==> config.mk <==
export PLATFORM = ihp-sg13g2
export DESIGN_NAME = multicycle_ctrl_fsm
export DESIGN_NICKNAME = d
export VERILOG_FILES = /design/src/rtl/multicycle_ctrl_pkg.sv /design/src/rtl/multicycle_ctrl_fsm_op_decode.sv /design/src/rtl/multicycle_ctrl_fsm.sv
export SDC_FILE = /design/constraint.sdc
export NUM_CORES = 1
export LEC_CHECK = 0
export BUFFER_PORTS_ARGS = -buffer_cell sg13g2_buf_2
export CORE_ASPECT_RATIO = 1.2
export CORE_MARGIN = 24
export CORE_UTILIZATION = 50
export DETAILED_ROUTE_END_ITERATION = 6
export PLACE_DENSITY_LB_ADDON = 0.2
export SKIP_LAST_GASP = 1
export SLEW_MARGIN = 20
export SYNTH_ARGS = -nofsm -noshare
export SYNTH_HDL_FRONTEND = slang
export SYNTH_SLANG_ARGS = --single-unit
==> constraint.sdc <==
create_clock -name clk -period 2.8 [get_ports clk]
set_input_delay 0.28 -clock clk [delete_from_list [all_inputs] [get_ports clk]]
set_output_delay 0.28 -clock clk [all_outputs]
set_load 0.01 [all_outputs]
==> src/rtl/multicycle_ctrl_pkg.sv <==
// Shared encodings for the multi-cycle RV32I control path: opcodes, FSM states,
// opcode classes and datapath select values.
package multicycle_ctrl_pkg;

  localparam logic [6:0] OP_LOAD   = 7'b0000011;
  localparam logic [6:0] OP_STORE  = 7'b0100011;
  localparam logic [6:0] OP_R      = 7'b0110011;
  localparam logic [6:0] OP_I      = 7'b0010011;
  localparam logic [6:0] OP_BRANCH = 7'b1100011;
  localparam logic [6:0] OP_JAL    = 7'b1101111;
  localparam logic [6:0] OP_JALR   = 7'b1100111;
  localparam logic [6:0] OP_LUI    = 7'b0110111;
  localparam logic [6:0] OP_AUIPC  = 7'b0010111;

  typedef enum logic [3:0] {
    S_FETCH    = 4'd0,
    S_DECODE   = 4'd1,
    S_MEMADR   = 4'd2,
    S_MEMREAD  = 4'd3,
    S_MEMWB    = 4'd4,
    S_MEMWRITE = 4'd5,
    S_EXEC_R   = 4'd6,
    S_EXEC_I   = 4'd7,
    S_ALUWB    = 4'd8,
    S_BRANCH   = 4'd9,
    S_JAL      = 4'd10,
    S_JALR_ADR = 4'd11,
    S_LUI      = 4'd12,
    S_AUIPC    = 4'd13,
    S_TRAP     = 4'd14
  } state_t;

  typedef enum logic [3:0] {
    CLS_LOAD, CLS_STORE, CLS_R, CLS_I, CLS_BRANCH,
    CLS_JAL, CLS_JALR, CLS_LUI, CLS_AUIPC, CLS_ILLEGAL
  } op_class_t;

  localparam logic [1:0] RES_ALUOUT    = 2'b00;
  localparam logic [1:0] RES_READDATA  = 2'b01;
  localparam logic [1:0] RES_ALURESULT = 2'b10;

  localparam logic [1:0] SRCA_PC    = 2'b00;
  localparam logic [1:0] SRCA_OLDPC = 2'b01;
  localparam logic [1:0] SRCA_RS1   = 2'b10;

  localparam logic [1:0] SRCB_RS2  = 2'b00;
  localparam logic [1:0] SRCB_IMM  = 2'b01;
  localparam logic [1:0] SRCB_FOUR = 2'b10;

  localparam logic [1:0] ALU_ADD    = 2'b00;
  localparam logic [1:0] ALU_BRANCH = 2'b01;
  localparam logic [1:0] ALU_FUNCT  = 2'b10;
  localparam logic [1:0] ALU_PASSB  = 2'b11;

  localparam logic ADR_PC     = 1'b0;
  localparam logic ADR_RESULT = 1'b1;

endpackage

==> src/rtl/multicycle_ctrl_fsm_op_decode.sv <==
// Opcode classifier: maps the 7-bit opcode to an instruction class, with the
// jalr/lui/auipc group only recognised when EN_UJ is set.
module ctrl_op_decode
  import multicycle_ctrl_pkg::*;
#(
  parameter int EN_UJ = 1
) (
  input  logic [6:0] op,
  output op_class_t  op_class,
  output logic       legal
);

  always_comb begin
    op_class = CLS_ILLEGAL;
    case (op)
      OP_LOAD:   op_class = CLS_LOAD;
      OP_STORE:  op_class = CLS_STORE;
      OP_R:      op_class = CLS_R;
      OP_I:      op_class = CLS_I;
      OP_BRANCH: op_class = CLS_BRANCH;
      OP_JAL:    op_class = CLS_JAL;
      OP_JALR:   if (EN_UJ != 0) op_class = CLS_JALR;
      OP_LUI:    if (EN_UJ != 0) op_class = CLS_LUI;
      OP_AUIPC:  if (EN_UJ != 0) op_class = CLS_AUIPC;
      default:   op_class = CLS_ILLEGAL;
    endcase
    legal = (op_class != CLS_ILLEGAL);
  end

endmodule

==> src/rtl/multicycle_ctrl_fsm.sv <==
// Main control FSM of the multi-cycle RV32I core: sequences each instruction and
// drives datapath selects, write enables and the retired-instruction counter.
module multicycle_ctrl_fsm
  import multicycle_ctrl_pkg::*;
#(
  parameter int EN_UJ     = 1,
  parameter int MEM_HS    = 1,
  parameter int TRAP_HALT = 1,
  parameter int CNT_W     = 32
) (
  input  logic             clk,
  input  logic             rst_n,
  input  logic [6:0]       op,
  input  logic             mem_ready,
  output logic             mem_req,
  output logic             branch,
  output logic             pc_update,
  output logic             reg_write,
  output logic             mem_write,
  output logic             ir_write,
  output logic [1:0]       result_src,
  output logic [1:0]       alu_srcA,
  output logic [1:0]       alu_srcB,
  output logic             adr_src,
  output logic [1:0]       alu_op,
  output logic             illegal,
  output logic [CNT_W-1:0] instret,
  output logic [3:0]       state_o
);

  state_t           state_reg;
  logic [CNT_W-1:0] instret_reg;
  op_class_t        op_class;
  logic             op_legal;
  logic             mem_rdy;

  logic mem_req_c, branch_c, pc_update_c, reg_write_c, mem_write_c, ir_write_c;

  assign mem_rdy = (MEM_HS != 0) ? mem_ready : 1'b1;

  ctrl_op_decode #(.EN_UJ(EN_UJ)) u_op_decode (
    .op      (op),
    .op_class(op_class),
    .legal   (op_legal)
  );

  always_ff @(posedge clk or negedge rst_n) begin
    if (!rst_n) begin
      state_reg   <= S_FETCH;
      instret_reg <= '0;
    end else begin
      case (state_reg)
        S_FETCH:  if (mem_rdy) state_reg <= S_DECODE;
        S_DECODE: begin
          if (!op_legal) begin
            state_reg <= S_TRAP;
          end else begin
            case (op_class)
              CLS_LOAD, CLS_STORE: state_reg <= S_MEMADR;
              CLS_R:      state_reg <= S_EXEC_R;
              CLS_I:      state_reg <= S_EXEC_I;
              CLS_BRANCH: state_reg <= S_BRANCH;
              CLS_JAL:    state_reg <= S_JAL;
              CLS_JALR:   state_reg <= S_JALR_ADR;
              CLS_LUI:    state_reg <= S_LUI;
              CLS_AUIPC:  state_reg <= S_AUIPC;
              default:    state_reg <= S_TRAP;
            endcase
          end
        end
        S_MEMADR: begin
          if (op_class == CLS_LOAD)       state_reg <= S_MEMREAD;
          else if (op_class == CLS_STORE) state_reg <= S_MEMWRITE;
          else                            state_reg <= S_TRAP;
        end
        S_MEMREAD: if (mem_rdy) state_reg <= S_MEMWB;
        // Retirement points: the last state of every completed instruction.
        S_MEMWB, S_BRANCH, S_ALUWB: begin
          state_reg   <= S_FETCH;
          instret_reg <= instret_reg + CNT_W'(1);
        end
        S_MEMWRITE: begin
          if (mem_rdy) begin
            state_reg   <= S_FETCH;
            instret_reg <= instret_reg + CNT_W'(1);
          end
        end
        S_EXEC_R, S_EXEC_I, S_LUI, S_AUIPC, S_JAL: state_reg <= S_ALUWB;
        S_JALR_ADR: state_reg <= S_JAL;
        S_TRAP:     if (TRAP_HALT == 0) state_reg <= S_FETCH;
        default:    state_reg <= S_TRAP;
      endcase
    end
  end

  // Decoded from state rather than registered: FETCH and MEMWRITE enables
  // must follow mem_ready within the same cycle.
  always_comb begin
    mem_req_c   = 1'b0;
    branch_c    = 1'b0;
    pc_update_c = 1'b0;
    reg_write_c = 1'b0;
    mem_write_c = 1'b0;
    ir_write_c  = 1'b0;
    illegal     = 1'b0;
    result_src  = RES_ALUOUT;
    alu_srcA    = SRCA_PC;
    alu_srcB    = SRCB_RS2;
    adr_src     = ADR_PC;
    alu_op      = ALU_ADD;
    case (state_reg)
      S_FETCH: begin
        mem_req_c   = 1'b1;
        alu_srcB    = SRCB_FOUR;
        result_src  = RES_ALURESULT;
        ir_write_c  = mem_rdy;
        pc_update_c = mem_rdy;
      end
      S_DECODE:   begin alu_srcA = SRCA_OLDPC; alu_srcB = SRCB_IMM; end
      S_MEMADR:   begin alu_srcA = SRCA_RS1;   alu_srcB = SRCB_IMM; end
      S_MEMREAD:  begin mem_req_c = 1'b1; adr_src = ADR_RESULT; end
      S_MEMWB:    begin result_src = RES_READDATA; reg_write_c = 1'b1; end
      S_MEMWRITE: begin
        mem_req_c   = 1'b1;
        adr_src     = ADR_RESULT;
        mem_write_c = mem_rdy;
      end
      S_EXEC_R:   begin alu_srcA = SRCA_RS1; alu_op = ALU_FUNCT; end
      S_EXEC_I:   begin alu_srcA = SRCA_RS1; alu_srcB = SRCB_IMM; alu_op = ALU_FUNCT; end
      S_ALUWB:    reg_write_c = 1'b1;
      S_BRANCH:   begin alu_srcA = SRCA_RS1; alu_op = ALU_BRANCH; branch_c = 1'b1; end
      S_JAL:      begin alu_srcA = SRCA_OLDPC; alu_srcB = SRCB_FOUR; pc_update_c = 1'b1; end
      S_JALR_ADR: begin alu_srcA = SRCA_RS1; alu_srcB = SRCB_IMM; end
      S_LUI:      begin alu_srcB = SRCB_IMM; alu_op = ALU_PASSB; end
      S_AUIPC:    begin alu_srcA = SRCA_OLDPC; alu_srcB = SRCB_IMM; end
      S_TRAP:     illegal = 1'b1;
      default:    illegal = 1'b0;
    endcase
  end

  // Enables are forced low for the whole reset interval, not just after an edge.
  assign mem_req   = mem_req_c   & rst_n;
  assign branch    = branch_c    & rst_n;
  assign pc_update = pc_update_c & rst_n;
  assign reg_write = reg_write_c & rst_n;
  assign mem_write = mem_write_c & rst_n;
  assign ir_write  = ir_write_c  & rst_n;

  assign instret = instret_reg;
  assign state_o = state_reg;

endmodule
Yosys cells after proc, flatten, opt, wreduce, memory -nomap -nowiden
Memory sizes are Yosys's and may differ from the RTL's.
Cells that the tools add are included.
W data, S select, Z words.
{"block": "word_totals", "register_bits": 36, "out_inout_bits": 52, "in_bits": 10, "mem_bits_ro": 64, "mem_count": 1}
{"name": "(name not given)", "depth": 16, "word_bits": 4, "rd": 1, "rd_clocked_by_memory_dff": 0, "write_ports": 0, "line": "multicycle_ctrl_fsm.sv:58", "source": "case (op_class)"}
{"block": "classes", "eq_ne": 28, "reduce_logical": 15, "bitwise": 7, "addsub": 1, "muxes": 22}
{"cell": "$pmux W4 S9", "count": 2}
{"cell": "$pmux W32 S2", "count": 1}
{"cell": "$add A32 B1 Y32 const B", "count": 1}
{"cell": "$mux W32", "count": 1}
{"cell": "$eq A4 B4 Y1 const B", "count": 7}
{"cell": "$mux W4", "count": 6}
{"cell": "$eq A7 B6 Y1 const B", "count": 3}
{"cell": "$eq A7 B7 Y1 const B", "count": 3}
{"cell": "$eq A4 B3 Y1 const B", "count": 4}
{"cell": "$eq A7 B5 Y1 const B", "count": 2}
{"cell": "$pmux W2 S2", "count": 3}
{"cell": "$reduce_or A5 Y1", "count": 2}
{"cell": "$reduce_or A3 Y1", "count": 3}
{"cell": "$eq A4 B1 Y1 const B", "count": 2}
{"cell": "$eq A4 B2 Y1 const B", "count": 2}
{"cell": "$logic_not A4 Y1", "count": 2}
{"cell": "$reduce_or A2 Y1", "count": 4}
{"cell": "$eq A7 B2 Y1 const B", "count": 1}
{"cell": "$mux W1", "count": 7}
{"cell": "$and A1 B1 Y1", "count": 6}
{"cell": "$ne A2 B2 Y1 const B", "count": 3}
{"cell": "$pmux W2 S3", "count": 1}
{"cell": "$reduce_or A6 Y1", "count": 1}
{"cell": "$ne A4 B4 Y1 const B", "count": 1}
{"cell": "other kinds (5)", "count": 5}

Logic depth before layout (Yosys ltp)
Gate-level depths: netlist of the first run.
{"block": "logic_depth", "depth_word": 6, "depth_mapped": 7, "ltp_nobuf": 5}

Modules after synthesis
From an unflattened synthesis of the first run, not the netlist that was laid out.
{"block": "unflattened", "hier_cells": 255, "hier_area_um2": 3993.3}
{"module": "multicycle_ctrl_fsm", "area_each_um2": 3672.3, "cells_each": 222, "n_inst": 1, "seq_area_each_um2": 1763.6}
{"module": "ctrl_op_decode", "area_each_um2": 321.0, "cells_each": 33, "n_inst": 1, "seq_area_each_um2": 0.0}

Least setup slack after synthesis of the first run
No wires, ideal clock.
{"block": "synth_timing", "path_kind": "flip-flop to flip-flop", "start": "register instret_reg[11], in the netlist instret[11]", "end": "register instret_reg[23], in the netlist instret[23]", "arrival_ns": 1.120, "path_stages_with_launch": 7, "path_slack_ns": 1.556, "synth_period_minus_slack_ns": 1.244, "path_buffers": 1, "required_ns": 2.676, "setup_ns": 0.124, "path_cell_list": "dfrbpq_1 -> nand4_1 -> nor4_2 -> and4_1 -> buf_8 -> and4_1 -> xor2_1"}
{"block": "synth_via", "elab_chain_cells": 3}
{"item": "from (decl)", "line": "multicycle_ctrl_fsm.sv:32", "source": "logic [CNT_W-1:0] instret_reg;"}
{"item": "from (signal assigned)", "line": "multicycle_ctrl_fsm.sv:80", "source": "instret_reg <= instret_reg + CNT_W'(1);"}
{"item": "from (signal assigned)", "line": "multicycle_ctrl_fsm.sv:85", "source": "instret_reg <= instret_reg + CNT_W'(1);"}
{"item": "$add A32 B1 Y32 (*)", "line": "multicycle_ctrl_fsm.sv:80, multicycle_ctrl_fsm.sv:85"}
{"item": "$mux W32", "line": "multicycle_ctrl_fsm.sv:83", "source": "if (mem_rdy) begin"}
{"item": "$pmux W32 S2 (*)", "line": "multicycle_ctrl_fsm.sv:52", "source": "case (state_reg)"}
Every way passes the cells marked *; elsewhere a longest branch is shown, timed or not. The select of a mux whose other input is x is not followed.
A chain may end at the register's enable or synchronous reset.

Worst setup path in the final report of the first run
{"block": "layout_timing", "start": "register instret_reg[2], in the netlist instret[2]", "end": "register instret_reg[18], in the netlist instret[18]"}
Same word-level chain as after synthesis.

==> summary.txt, run 1 <==
status - finished, final reports clean
cells after synthesis - 227
VDD IR max - 0.00231 V
Tmin final - 1550 ps
RD Place Congestion - 0.539
WL Metal4 - 87 um
CTS tree - built
clock sinks - 36
DR pass1 iterations - 4
Initial Util - 52.7%
antenna violations before repair - 0
Overall Global Routing Usage - 5.86%
reg2reg start - instret[2]$_DFFE_PN0P_
Tcrit/Tclk final - 55.3%
post_cts resized - 0
DRT iter0 DRCs - 105
WP data required - 2900 ps
Post-Route WL - 7420 um
post-DR vias/cell - 5.72
Most used DFF post-synth - dfrbpq_1
Synth-to-Final Area Change - 19.5%
Antenna Nets Post-Route - 0
n_taps - 0
die height - 143 um
Worst-path clk slew - 40 ps
pins over their slew limit - 0
Tot Pwr - 1.58 mW
largest net degree at the start of global routing - 9
Mapped Nets - 237
crit-path max FO - 8
Final Setup Violations - 0
vias in the first global route - 1,824
DRT Metal2 WL - 4410 um
Max stage delay cell, worst path - nand4_1
Congestion Overflow GR - 0
synth cell count leaders - dfrbpq_1, xnor2_1, inv_1, nor3_1, xor2_1
Antenna Cells - 0
Ports - 62
Inserted Clock Buffers - 9
Yosys top cell by area - dfrbpq_1
skew final - 3.90 ps
CTS max path bufs - 2
Area contributors post-synth - dfrbpq_1, xnor2_1, xor2_1
routed wl Metal3 - 2920 um
hpwl dp - 6010 um
number of hold buffers added after CTS - 0
Slew headroom - 88.4%
clock root buffer master - buf_4
Clk Latency, worst-skew pair - 220 ps
Data arrival, critical path - 1650 ps
launch point of the worst path - instret[2]$_DFFE_PN0P_
syn avg cell area - 16.6 sq um
post-DR wirelength/cell - 24.1 um
Synth Warn # - 1
DRC Markers - 0
nature of the critical path startpoint - register
top-count cell post-synth - dfrbpq_1
core area - 7140 sq um
Reg2Reg Depth - 6
Max Cap Viol - 0
slowest stage delay, CP - 310 ps
Buffers on Ports - 61
vias after detailed routing - 1,761
Tightest Pin Transition - 292 ps
Hold Fails Final Rpt - 0
synthesized area - 3760 sq um
CP Capture Type - register
first-pass GRT wire length - 11,600 um
Hold Slack - 283 ps
Netlist cell types - 28
CP Class - register to register
most used cell, CP - nand4_1
postcts setup bufs - 0
Power Density - 351 nW/um^2
max-fanout violation count - 0
fmax - 645 MHz
worst-path cell chain - nand4_1 -> nor4_2 -> nand4_1 -> buf_1 -> or3_2 -> xnor2_1
# rows - 24
worst path buffer plus inverter count - 1
Max H-tree Level - 3
critical path depth in cells - 6
die area - 18,200 sq um
max reg flops - 32
chip width - 127 um
Yosys reg bits - 36
Final TNS setup - 0 ps
Pleak - 188 nW
top cell type's share of synthesized area - 46.9%
Layout Nets - 316
RSZ-0062 raised after global routing - no
fraction of layout instances using a drive strength above 1 - 24.4%
Hold Crit Class - input pin to asynchronous set/reset pin
register area share after synthesis - 46.9%
delay-heaviest family, CP - simple AND/OR/NAND/NOR gates
==> metrics by stage <==
stage                     std cells  setup WS [ps]  cell area (sq um)  utilization (%)
after CTS                       308           1260               4500             63.0
after floorplan                 227           1560               3760                -
final                           308           1250               4500             63.0
after global routing            308           1120               4500             63.0
after global placement          295           1320               4340             60.8
after detailed placement        295           1280               4340             60.8
==> routing by layer <==
metal / track usage (%) / part of all wire (%) / vias up
Metal5: 0 / 0 / -
Metal4: 0 / 1.2 / 0
Metal3: 7.91 / 39 / 25
Metal2: 16.6 / 59 / 769
Metal1: - / - / 967
==> placed cells by master (no fill, tap or decap) <==
cell	n
a21oi_1	12
and4_1	5
buf_2	61
nor4_1	7
nand3b_1	2
nand4_1	8
xor2_1	14
buf_1	18
dfrbpq_1	36
inv_1	19
and2_1	7
nor3_1	15
nand3_1	6
nor2b_1	13
or2_1	2
buf_4	9
a22oi_1	1
o21ai_1	11
or4_1	1
xnor2_1	20
nor2_1	8
nor4_2	4
and3_1	4
nand2_1	12
a21o_1	3
nand2b_1	7
or3_2	1
mux2_1	2
==> report_power, final <==
| part | switching (mW) | internal, mW |
|---|---|---|
| logic | 0.274 | 0.227 |
| clock network | 0.117 | 0.122 |
| registers | 0.0555 | 0.781 |
| total | 0.447 | 1.13 |
==> kinds of logic after synthesis <==
| logic type | synth area share, % |
|---|---|
| muxes | 0.964 |
| AOI/OAI and AO/OA | 6.85 |
| xor gates and xnor gates | 13.1 |
| DFF | 46.9 |
| and+or+nand+nor | 27.3 |
| buffers and inverters | 4.92 |
==> worst register-to-register path: cells and delay by family (launching register included) <==
kind                      cells  stage delay (ps)
xor gates and xnor gates      1               90
buffers and inverters         1              210
DFF                           1              240
and+or+nand+nor               4              890
==> worst paths after layout <==
path                                            to  slack (ps)
setup / recovery           instret[18]$_DFFE_PN0P_        1250
hold / removal              state_o[3]$_DFFE_PN0P_         280
setup reg to reg           instret[18]$_DFFE_PN0P_        1250
hold reg to reg            instret[15]$_DFFE_PN0P_         290
max in group asynchronous  instret[20]$_DFFE_PN0P_        1740
min in group clk           instret[15]$_DFFE_PN0P_         290
==> area by class of cell <==
cell class	count	area, sq um
fill	381	2650
multi-input combinational	165	1810
sequential	36	1760
timing repair buffer	79	684
clock buffer	9	131
inverter	15	81.6
clock inverter	4	21.8
No activity file was read; power rests on OpenSTA's default activity.
==> run 2: changes to the inputs <==
- CORE_UTILIZATION: 50 -> 48
- clock period: 2.8 -> 1.4 ns (I/O delays scaled with it)
==> run 2 against run 1 <==
Compared with the run above:
- sequential share of layout area is 1.1 points lower
- via count up 2.9%
- clock skew rose by 1.2 ps
- cell count increased by 5.2%
- first-iteration DRC count decreased by 5.7%
- global-route usage fell by 0.21 points
- non-clock buffer count up 16
- count of clock-buffer cells in the layout is the same
- final area grew 2.9%
- die area grew 2.7%
- critical endpoint is now alu_srcB[0]
- largest power group unchanged
==> summary.txt, run 2 (synthesis results as in run 1) <==
Final TNS setup - 0 ps (unchanged)
post-DR vias/cell - 5.59 (was 5.72)
worst-path cell chain - buf_1 -> nand2b_1 -> buf_1 -> a21oi_1 -> a21oi_1 -> o21ai_1 -> buf_2 (was nand4_1 -> nor4_2 -> nand4_1 -> buf_1 -> or3_2 -> xnor2_1)
status - finished, final reports clean (unchanged)
CP Class - register to output port (was register to register)
Congestion Overflow GR - 0 (unchanged)
Initial Util - 49.4% (was 52.7%)
Antenna Cells - 0 (unchanged)
DRT Metal2 WL - 4420 um (was 4410 um)
clock sinks - 36 (unchanged)
Max H-tree Level - 3 (unchanged)
Buffers on Ports - 61 (unchanged)
die area - 18,700 sq um (was 18,200 sq um)
first-pass GRT wire length - 11,900 um (was 11,600 um)
VDD IR max - 0.00698 V (was 0.00231 V)
Slew headroom - 88.4% (about the same)
routed wl Metal3 - 3090 um (was 2920 um)
pins over their slew limit - 0 (unchanged)
Hold Crit Class - input pin to asynchronous set/reset pin (unchanged)
die height - 145 um (was 143 um)
Final Setup Violations - 0 (unchanged)
DRC Markers - 0 (unchanged)
CTS max path bufs - 2 (unchanged)
number of hold buffers added after CTS - 0 (unchanged)
Pleak - 206 nW (was 188 nW)
WP data required - 1260 ps (was 2900 ps)
worst path buffer plus inverter count - 3 (was 1)
Clk Latency, worst-skew pair - 210 ps (was 220 ps)
Antenna Nets Post-Route - 0 (unchanged)
most frequent cells in the layout - buf_2, dfrbpq_1, buf_1 (was buf_2, dfrbpq_1, xnor2_1)
Tot Pwr - 3.19 mW (was 1.58 mW)
Layout Nets - 332 (was 316)
CTS tree - built (unchanged)
placed cell count - 307 (was 295)
Power Density - 690 nW/um^2 (was 351 nW/um^2)
hpwl dp - 6200 um (was 6010 um)
Inserted Clock Buffers - 9 (unchanged)
# rows - 25 (was 24)
dpl cell area - 4430 sq um (was 4340 sq um)
Max stage delay cell, worst path - dfrbpq_1 (was nand4_1)
RSZ-0062 raised after global routing - yes (was no)
core area - 7620 sq um (was 7140 sq um)
fmax - 772 MHz
fraction of layout instances using a drive strength above 1 - 25.3% (was 24.4%)
chip width - 129 um (was 127 um)
antenna violations before repair - 0 (unchanged)
Synth-to-Final Area Change - 23.0% (was 19.5%)
RD Place Congestion - 0.486 (was 0.539)
Tmin final - 1300 ps
delay-heaviest family, CP - buffers and inverters (was simple AND/OR/NAND/NOR gates)
slowest stage delay, CP - 190 ps (was 310 ps)
Overall Global Routing Usage - 5.65% (was 5.86%)
commonest non-fill, non-tap cell in the layout - buf_2 (unchanged)
fillers - 431 (was 381)
Post-Route WL - 7560 um (was 7420 um)
n_taps - 0 (unchanged)
vias after detailed routing - 1,812 (was 1,761)
DR pass1 iterations - 4 (unchanged)
Top Layer Used - Metal4 (unchanged)
skew final - 5.11 ps (was 3.90 ps)
Data arrival, critical path - 1160 ps (was 1650 ps)
largest net degree at the start of global routing - 9 (unchanged)
Ports - 62 (unchanged)
crit-path max FO - 8 (unchanged)
nature of the critical path startpoint - register (unchanged)
Hold Fails Final Rpt - 0 (unchanged)
WL Metal4 - 45 um (was 87 um)
Max Cap Viol - 0 (unchanged)
post-DR wirelength/cell - 23.3 um (was 24.1 um)
max reg flops - 32 (unchanged)
design area - 4630 sq um (was 4500 sq um)
vias in the first global route - 1,899 (was 1,824)
clock root buffer master - buf_4 (unchanged)
fin cells - 324 (was 308)
max-fanout violation count - 0 (unchanged)
Worst-path clk slew - 40 ps (about the same)
CP Capture Type - output port (was register)
Tcrit/Tclk final - 92.5%
Tightest Pin Transition - 292 ps (about the same)
DRT iter0 DRCs - 99 (was 105)
Final Util - 60.7% (was 63.0%)
## run 2: changes by cell type in the layout (fill, tap and decap cells not counted)
cell | before | now
nor2_1 | 8 | 7
or2_2 | 0 | 1
or2_1 | 2 | 1
buf_2 | 61 | 64
dfrbpq_2 | 0 | 1
dfrbpq_1 | 36 | 35
buf_1 | 18 | 31
and4_2 | 0 | 1
nor2_2 | 0 | 1
and4_1 | 5 | 4
## run 2: stage by stage
step / setup WS (ps) / hold slack (ps)
global route: -21.8 / 145
CTS: 20.9 / 151
detailed placement: 56.9 / 273
global placement: 115 / 270
finish: 105 / 149
floorplan: 156 / 237
## run 2: timing repair
action	CTS	global route
setup buffers	0	4
endpoints found under the hold margin	0	0
gates resized for setup	0	6
endpoints found under the setup margin	0	16
## run 2: worst reg2reg max path, stage by stage, from the launching register on
cell      delay, ps
dfrbpq_1        220
nand4_1         190
nor4_2          180
and4_2          280
buf_1           110
nand3_1         100
xnor2_1         110
## run 2: worst paths after layout
check	cells past startpoint	from	slack, ps	to
worst min register to register	1	instret[31]$_DFFE_PN0P_	280	instret[31]$_DFFE_PN0P_
worst max register to register	6	instret[11]$_DFFE_PN0P_	110	instret[29]$_DFFE_PN0P_
max in group asynchronous	3	rst_n	780	instret[23]$_DFFE_PN0P_
worst min-delay path	1	rst_n	150	instret[0]$_DFFE_PN0P_
min in group clk	3	op[5]	170	state_o[2]$_DFFE_PN0P_
worst max-delay path	7	state_o[0]$_DFFE_PN0P_	100	alu_srcB[0]
## run 2: cell type report
type | count | area (sq um) | area share, %
inverter | 15 | 81.6 | 1.76
multi-input combinational | 165 | 1820 | 39.4
clock buffer | 9 | 131 | 2.82
timing repair buffer | 95 | 806 | 17.4
clock inverter | 4 | 21.8 | 0.471
sequential | 36 | 1770 | 38.2
## run 2: metal layers
layer,up-vias,track usage [%]
Metal2,790,14.8
Metal5,-,0
Metal4,0,0
Metal1,1004,-
Metal3,18,8.36
## run 2: power by group
group	internal (mW)	switching, mW	total, mW
sequential	1.56	0.0760	1.64
combinational	0.486	0.602	1.09
clock	0.244	0.222	0.466
total	2.29	0.901	3.19
==> run 3: changes to the inputs <==
- CORE_MARGIN: 24 -> default
- CORE_UTILIZATION: 48 -> 50
- clock period: 1.4 -> 1.2 ns (I/O delays scaled with it)
==> run 3 against run 2 <==
Compared with the run above:
- highest routed layer unchanged
- core utilization up 11 points
- sequential power rose by 15%
- critical path type is now register to register
- largest cell class unchanged
- cell count up 10%
- global-route usage is 1.4 points higher
- non-clock buffer count up 30
- sequential share of layout area down 3.4 points
- clock power up 27%
- combinational power increased by 42%
- the flow now finishes with violations (setup timing)
- total power increased by 26%
- register-to-register slack lost 120 ps
- critical endpoint is now instret[23]$_DFFE_PN0P_
==> summary.txt, run 3 (synthesis results as in run 1) <==
CP Capture Type - register (was output port)
first-pass GRT wire length - 11,800 um (was 11,900 um)
nature of the critical path startpoint - register (unchanged)
Hold Crit Class - input pin to register (was input pin to asynchronous set/reset pin)
delay-heaviest family, CP - simple AND/OR/NAND/NOR gates (was buffers and inverters)
DRT Metal2 WL - 4550 um (was 4420 um)
register share of total power - 46.9% (was 51.3%)
post-DR wirelength/cell - 21.6 um (was 23.3 um)
multi-input combinational cell area - 1900 sq um (was 1820 sq um)
RSZ-0062 raised after global routing - yes (unchanged)
CTS tree - built (unchanged)
pins over their slew limit - 0 (unchanged)
Inserted Clock Buffers - 9 (unchanged)
number of hold buffers added after CTS - 0 (unchanged)
Tightest Pin Transition - 362 ps (was 292 ps)
Worst-path clk slew - 40 ps (about the same)
routed wl Metal3 - 3020 um (was 3090 um)
Hold Fails Final Rpt - 0 (unchanged)
crit-path max FO - 2 (was 8)
GR Layer Usage Metal3 - 9.62% (was 8.36%)
Clk Latency, worst-skew pair - 220 ps (was 210 ps)
Layout Nets - 362 (was 332)
Final Util - 71.5% (was 60.7%)
most frequent cells in the layout - buf_2, buf_1, dfrbpq_1 (was buf_2, dfrbpq_1, buf_1)
register area - 1780 sq um (was 1770 sq um)
skew final - 4.71 ps (was 5.11 ps)
VDD IR max - 0.00656 V (was 0.00698 V)
grt peak-use layer - Metal2 (unchanged)
antenna violations before repair - 0 (unchanged)
DR pass1 iterations - 4 (unchanged)
Tcrit/Tclk final - 101%
Final Setup Violations - 1 (was 0)
vias in the first global route - 1,906 (was 1,899)
Pleak - 156 nW (was 206 nW)
n_taps - 0 (unchanged)
fmax - 827 MHz
die area - 14,800 sq um (was 18,700 sq um)
Antenna Cells - 0 (unchanged)
DRT iter0 DRCs - 161 (was 99)
CTS max path bufs - 2 (unchanged)
Post-Route WL - 7720 um (was 7560 um)
most used cell, CP - and4_1
chip width - 114 um (was 129 um)
Pint - 2.91 mW (was 2.29 mW)
fillers - 361 (was 431)
Max stage delay cell, worst path - and4_1 (was dfrbpq_1)
Slew headroom - 85.6% (was 88.4%)
GR Layer Usage Metal2 - 19.5% (was 14.8%)
Congestion Overflow GR - 0 (unchanged)
Data arrival, critical path - 1300 ps (was 1160 ps)
Tmin final - 1210 ps
Ports - 62 (unchanged)
vias after detailed routing - 1,927 (was 1,812)
setup ws final - -9.68 ps (was 105 ps)
post-DR vias/cell - 5.40 (was 5.59)
Final TNS setup - -9.68 ps (was 0 ps)
Power Density - 790 nW/um^2 (was 690 nW/um^2)
fraction of layout instances using a drive strength above 1 - 31.9% (was 25.3%)
power share of the combinational group - 38.5% (was 34.1%)
WL Metal4 - 145 um (was 45 um)
# rows - 24 (was 25)
Antenna Nets Post-Route - 0 (unchanged)
worst-path cell chain - nand4_1 -> nor4_2 -> and4_1 -> buf_1 -> and4_1 -> xor2_1 (was buf_1 -> nand2b_1 -> buf_1 -> a21oi_1 -> a21oi_1 -> o21ai_1 -> buf_2)
DRC Markers - 0 (unchanged)
core area - 7140 sq um (was 7620 sq um)
commonest non-fill, non-tap cell in the layout - buf_2 (unchanged)
Initial Util - 52.7% (was 49.4%)
Max H-tree Level - 3 (unchanged)
CP Class - register to register (was register to output port)
Max Cap Viol - 0 (unchanged)
die height - 130 um (was 145 um)
hpwl dp - 5980 um (was 6200 um)
critical path depth in cells - 6 (was 7)
RD Place Congestion - 0.539 (was 0.486)
WP data required - 1300 ps (was 1260 ps)
Reg2Reg Depth - 6 (unchanged)
Buffers on Ports - 61 (unchanged)
largest net degree at the start of global routing - 9 (unchanged)
Metal4 usage - 0% (unchanged)
Clk pwr share - 14.7% (was 14.6%)
max reg flops - 32 (unchanged)
switching part of the total - 27.9% (was 28.2%)
failing checks - setup timing
max-fanout violation count - 0 (unchanged)
worst path buffer plus inverter count - 1 (was 3)
clock sinks - 36 (unchanged)
Overall Global Routing Usage - 7.05% (was 5.65%)
Switch Pwr - 1.12 mW (was 901 uW)
status - complete, but fails checks (was finished, final reports clean)
Tot Pwr - 4.03 mW (was 3.19 mW)
Synth-to-Final Area Change - 35.7% (was 23.0%)
Cells on Worst Hold Path - 3
slowest stage delay, CP - 210 ps (was 190 ps)
clock root buffer master - buf_4 (unchanged)
==> run 3: cell count changes in the layout (fill, tap and decap cells not counted), moves of 5 or more <==
cell and change:
buf_1 +18, buf_4 +7, buf_8 +6, dfrbpq_1 -6, dfrbpq_2 +6, nor3_1 -5
nor3_2 +5
==> run 3: worst reg2reg max path, stage by stage (launching register included) <==
cell,delay [ps]
dfrbpq_1,190
nand4_1,150
nor4_2,190
and4_1,210
buf_1,90
and4_1,160
xor2_1,90
==> run 3: layout make-up <==
cell class | instances | share of cell area (%)
Sequential cell | 36 | 34.8
Clock inverter | 4 | 0.426
Inverter | 15 | 1.60
Clock buffer | 12 | 2.99
Multi-Input combinational cell | 165 | 37.2
Timing Repair Buffer | 125 | 23.0
==> run 3: worst paths after layout <==
check / from / end / slack [ps]
min in group asynchronous: rst_n / state_o[1]$_DFFE_PN0P_ / 320
hold / removal: op[5] / state_o[2]$_DFFE_PN0P_ / 140
setup reg to reg: instret[14]$_DFFE_PN0P_ / instret[23]$_DFFE_PN0P_ / -10
hold reg to reg: instret[31]$_DFFE_PN0P_ / instret[31]$_DFFE_PN0P_ / 280
setup / recovery: instret[14]$_DFFE_PN0P_ / instret[23]$_DFFE_PN0P_ / -10
max in group asynchronous: rst_n / instret[18]$_DFFE_PN0P_ / 690
==> run 3: what timing repair did <==
action                     CTS  global route
setup endpoints to repair   21            36
pin swaps                    2             5
resized for setup           15            27
setup buffers                3             5
hold endpoints to repair     0             0
==> run 3: metal layers <==
layer   vias to the layer above  share of wire (%)
Metal5                        -                  0
Metal4                        0                1.9
Metal3                       31                 39
Metal2                      835                 59
Metal1                     1061                  -
==> run 3: power by group through the flow <==
stage / Sequential, mW / Clock, mW / Combinational [mW]
floorplan: 1.96 / 0 / 0.714
global placement: 1.88 / 0 / 1.34
detailed placement: 1.89 / 0 / 1.35
CTS: 1.88 / 0.604 / 1.41
global route: 1.90 / 0.670 / 1.70
finish: 1.89 / 0.591 / 1.55
==> run 3: metrics by stage <==
stage          hold slack, ps  instances  worst slack [ps]  area [sq um]
6_report                  139        357             -9.68          5110
5_1_grt                   155        357              -119          5110
4_1_cts                   129        352             -26.2          4910
3_3_place_gp              269        334              1.70          4660
2_1_floorplan             217        227             0.520          3770
3_5_place_dp              274        334             -3.44          4660
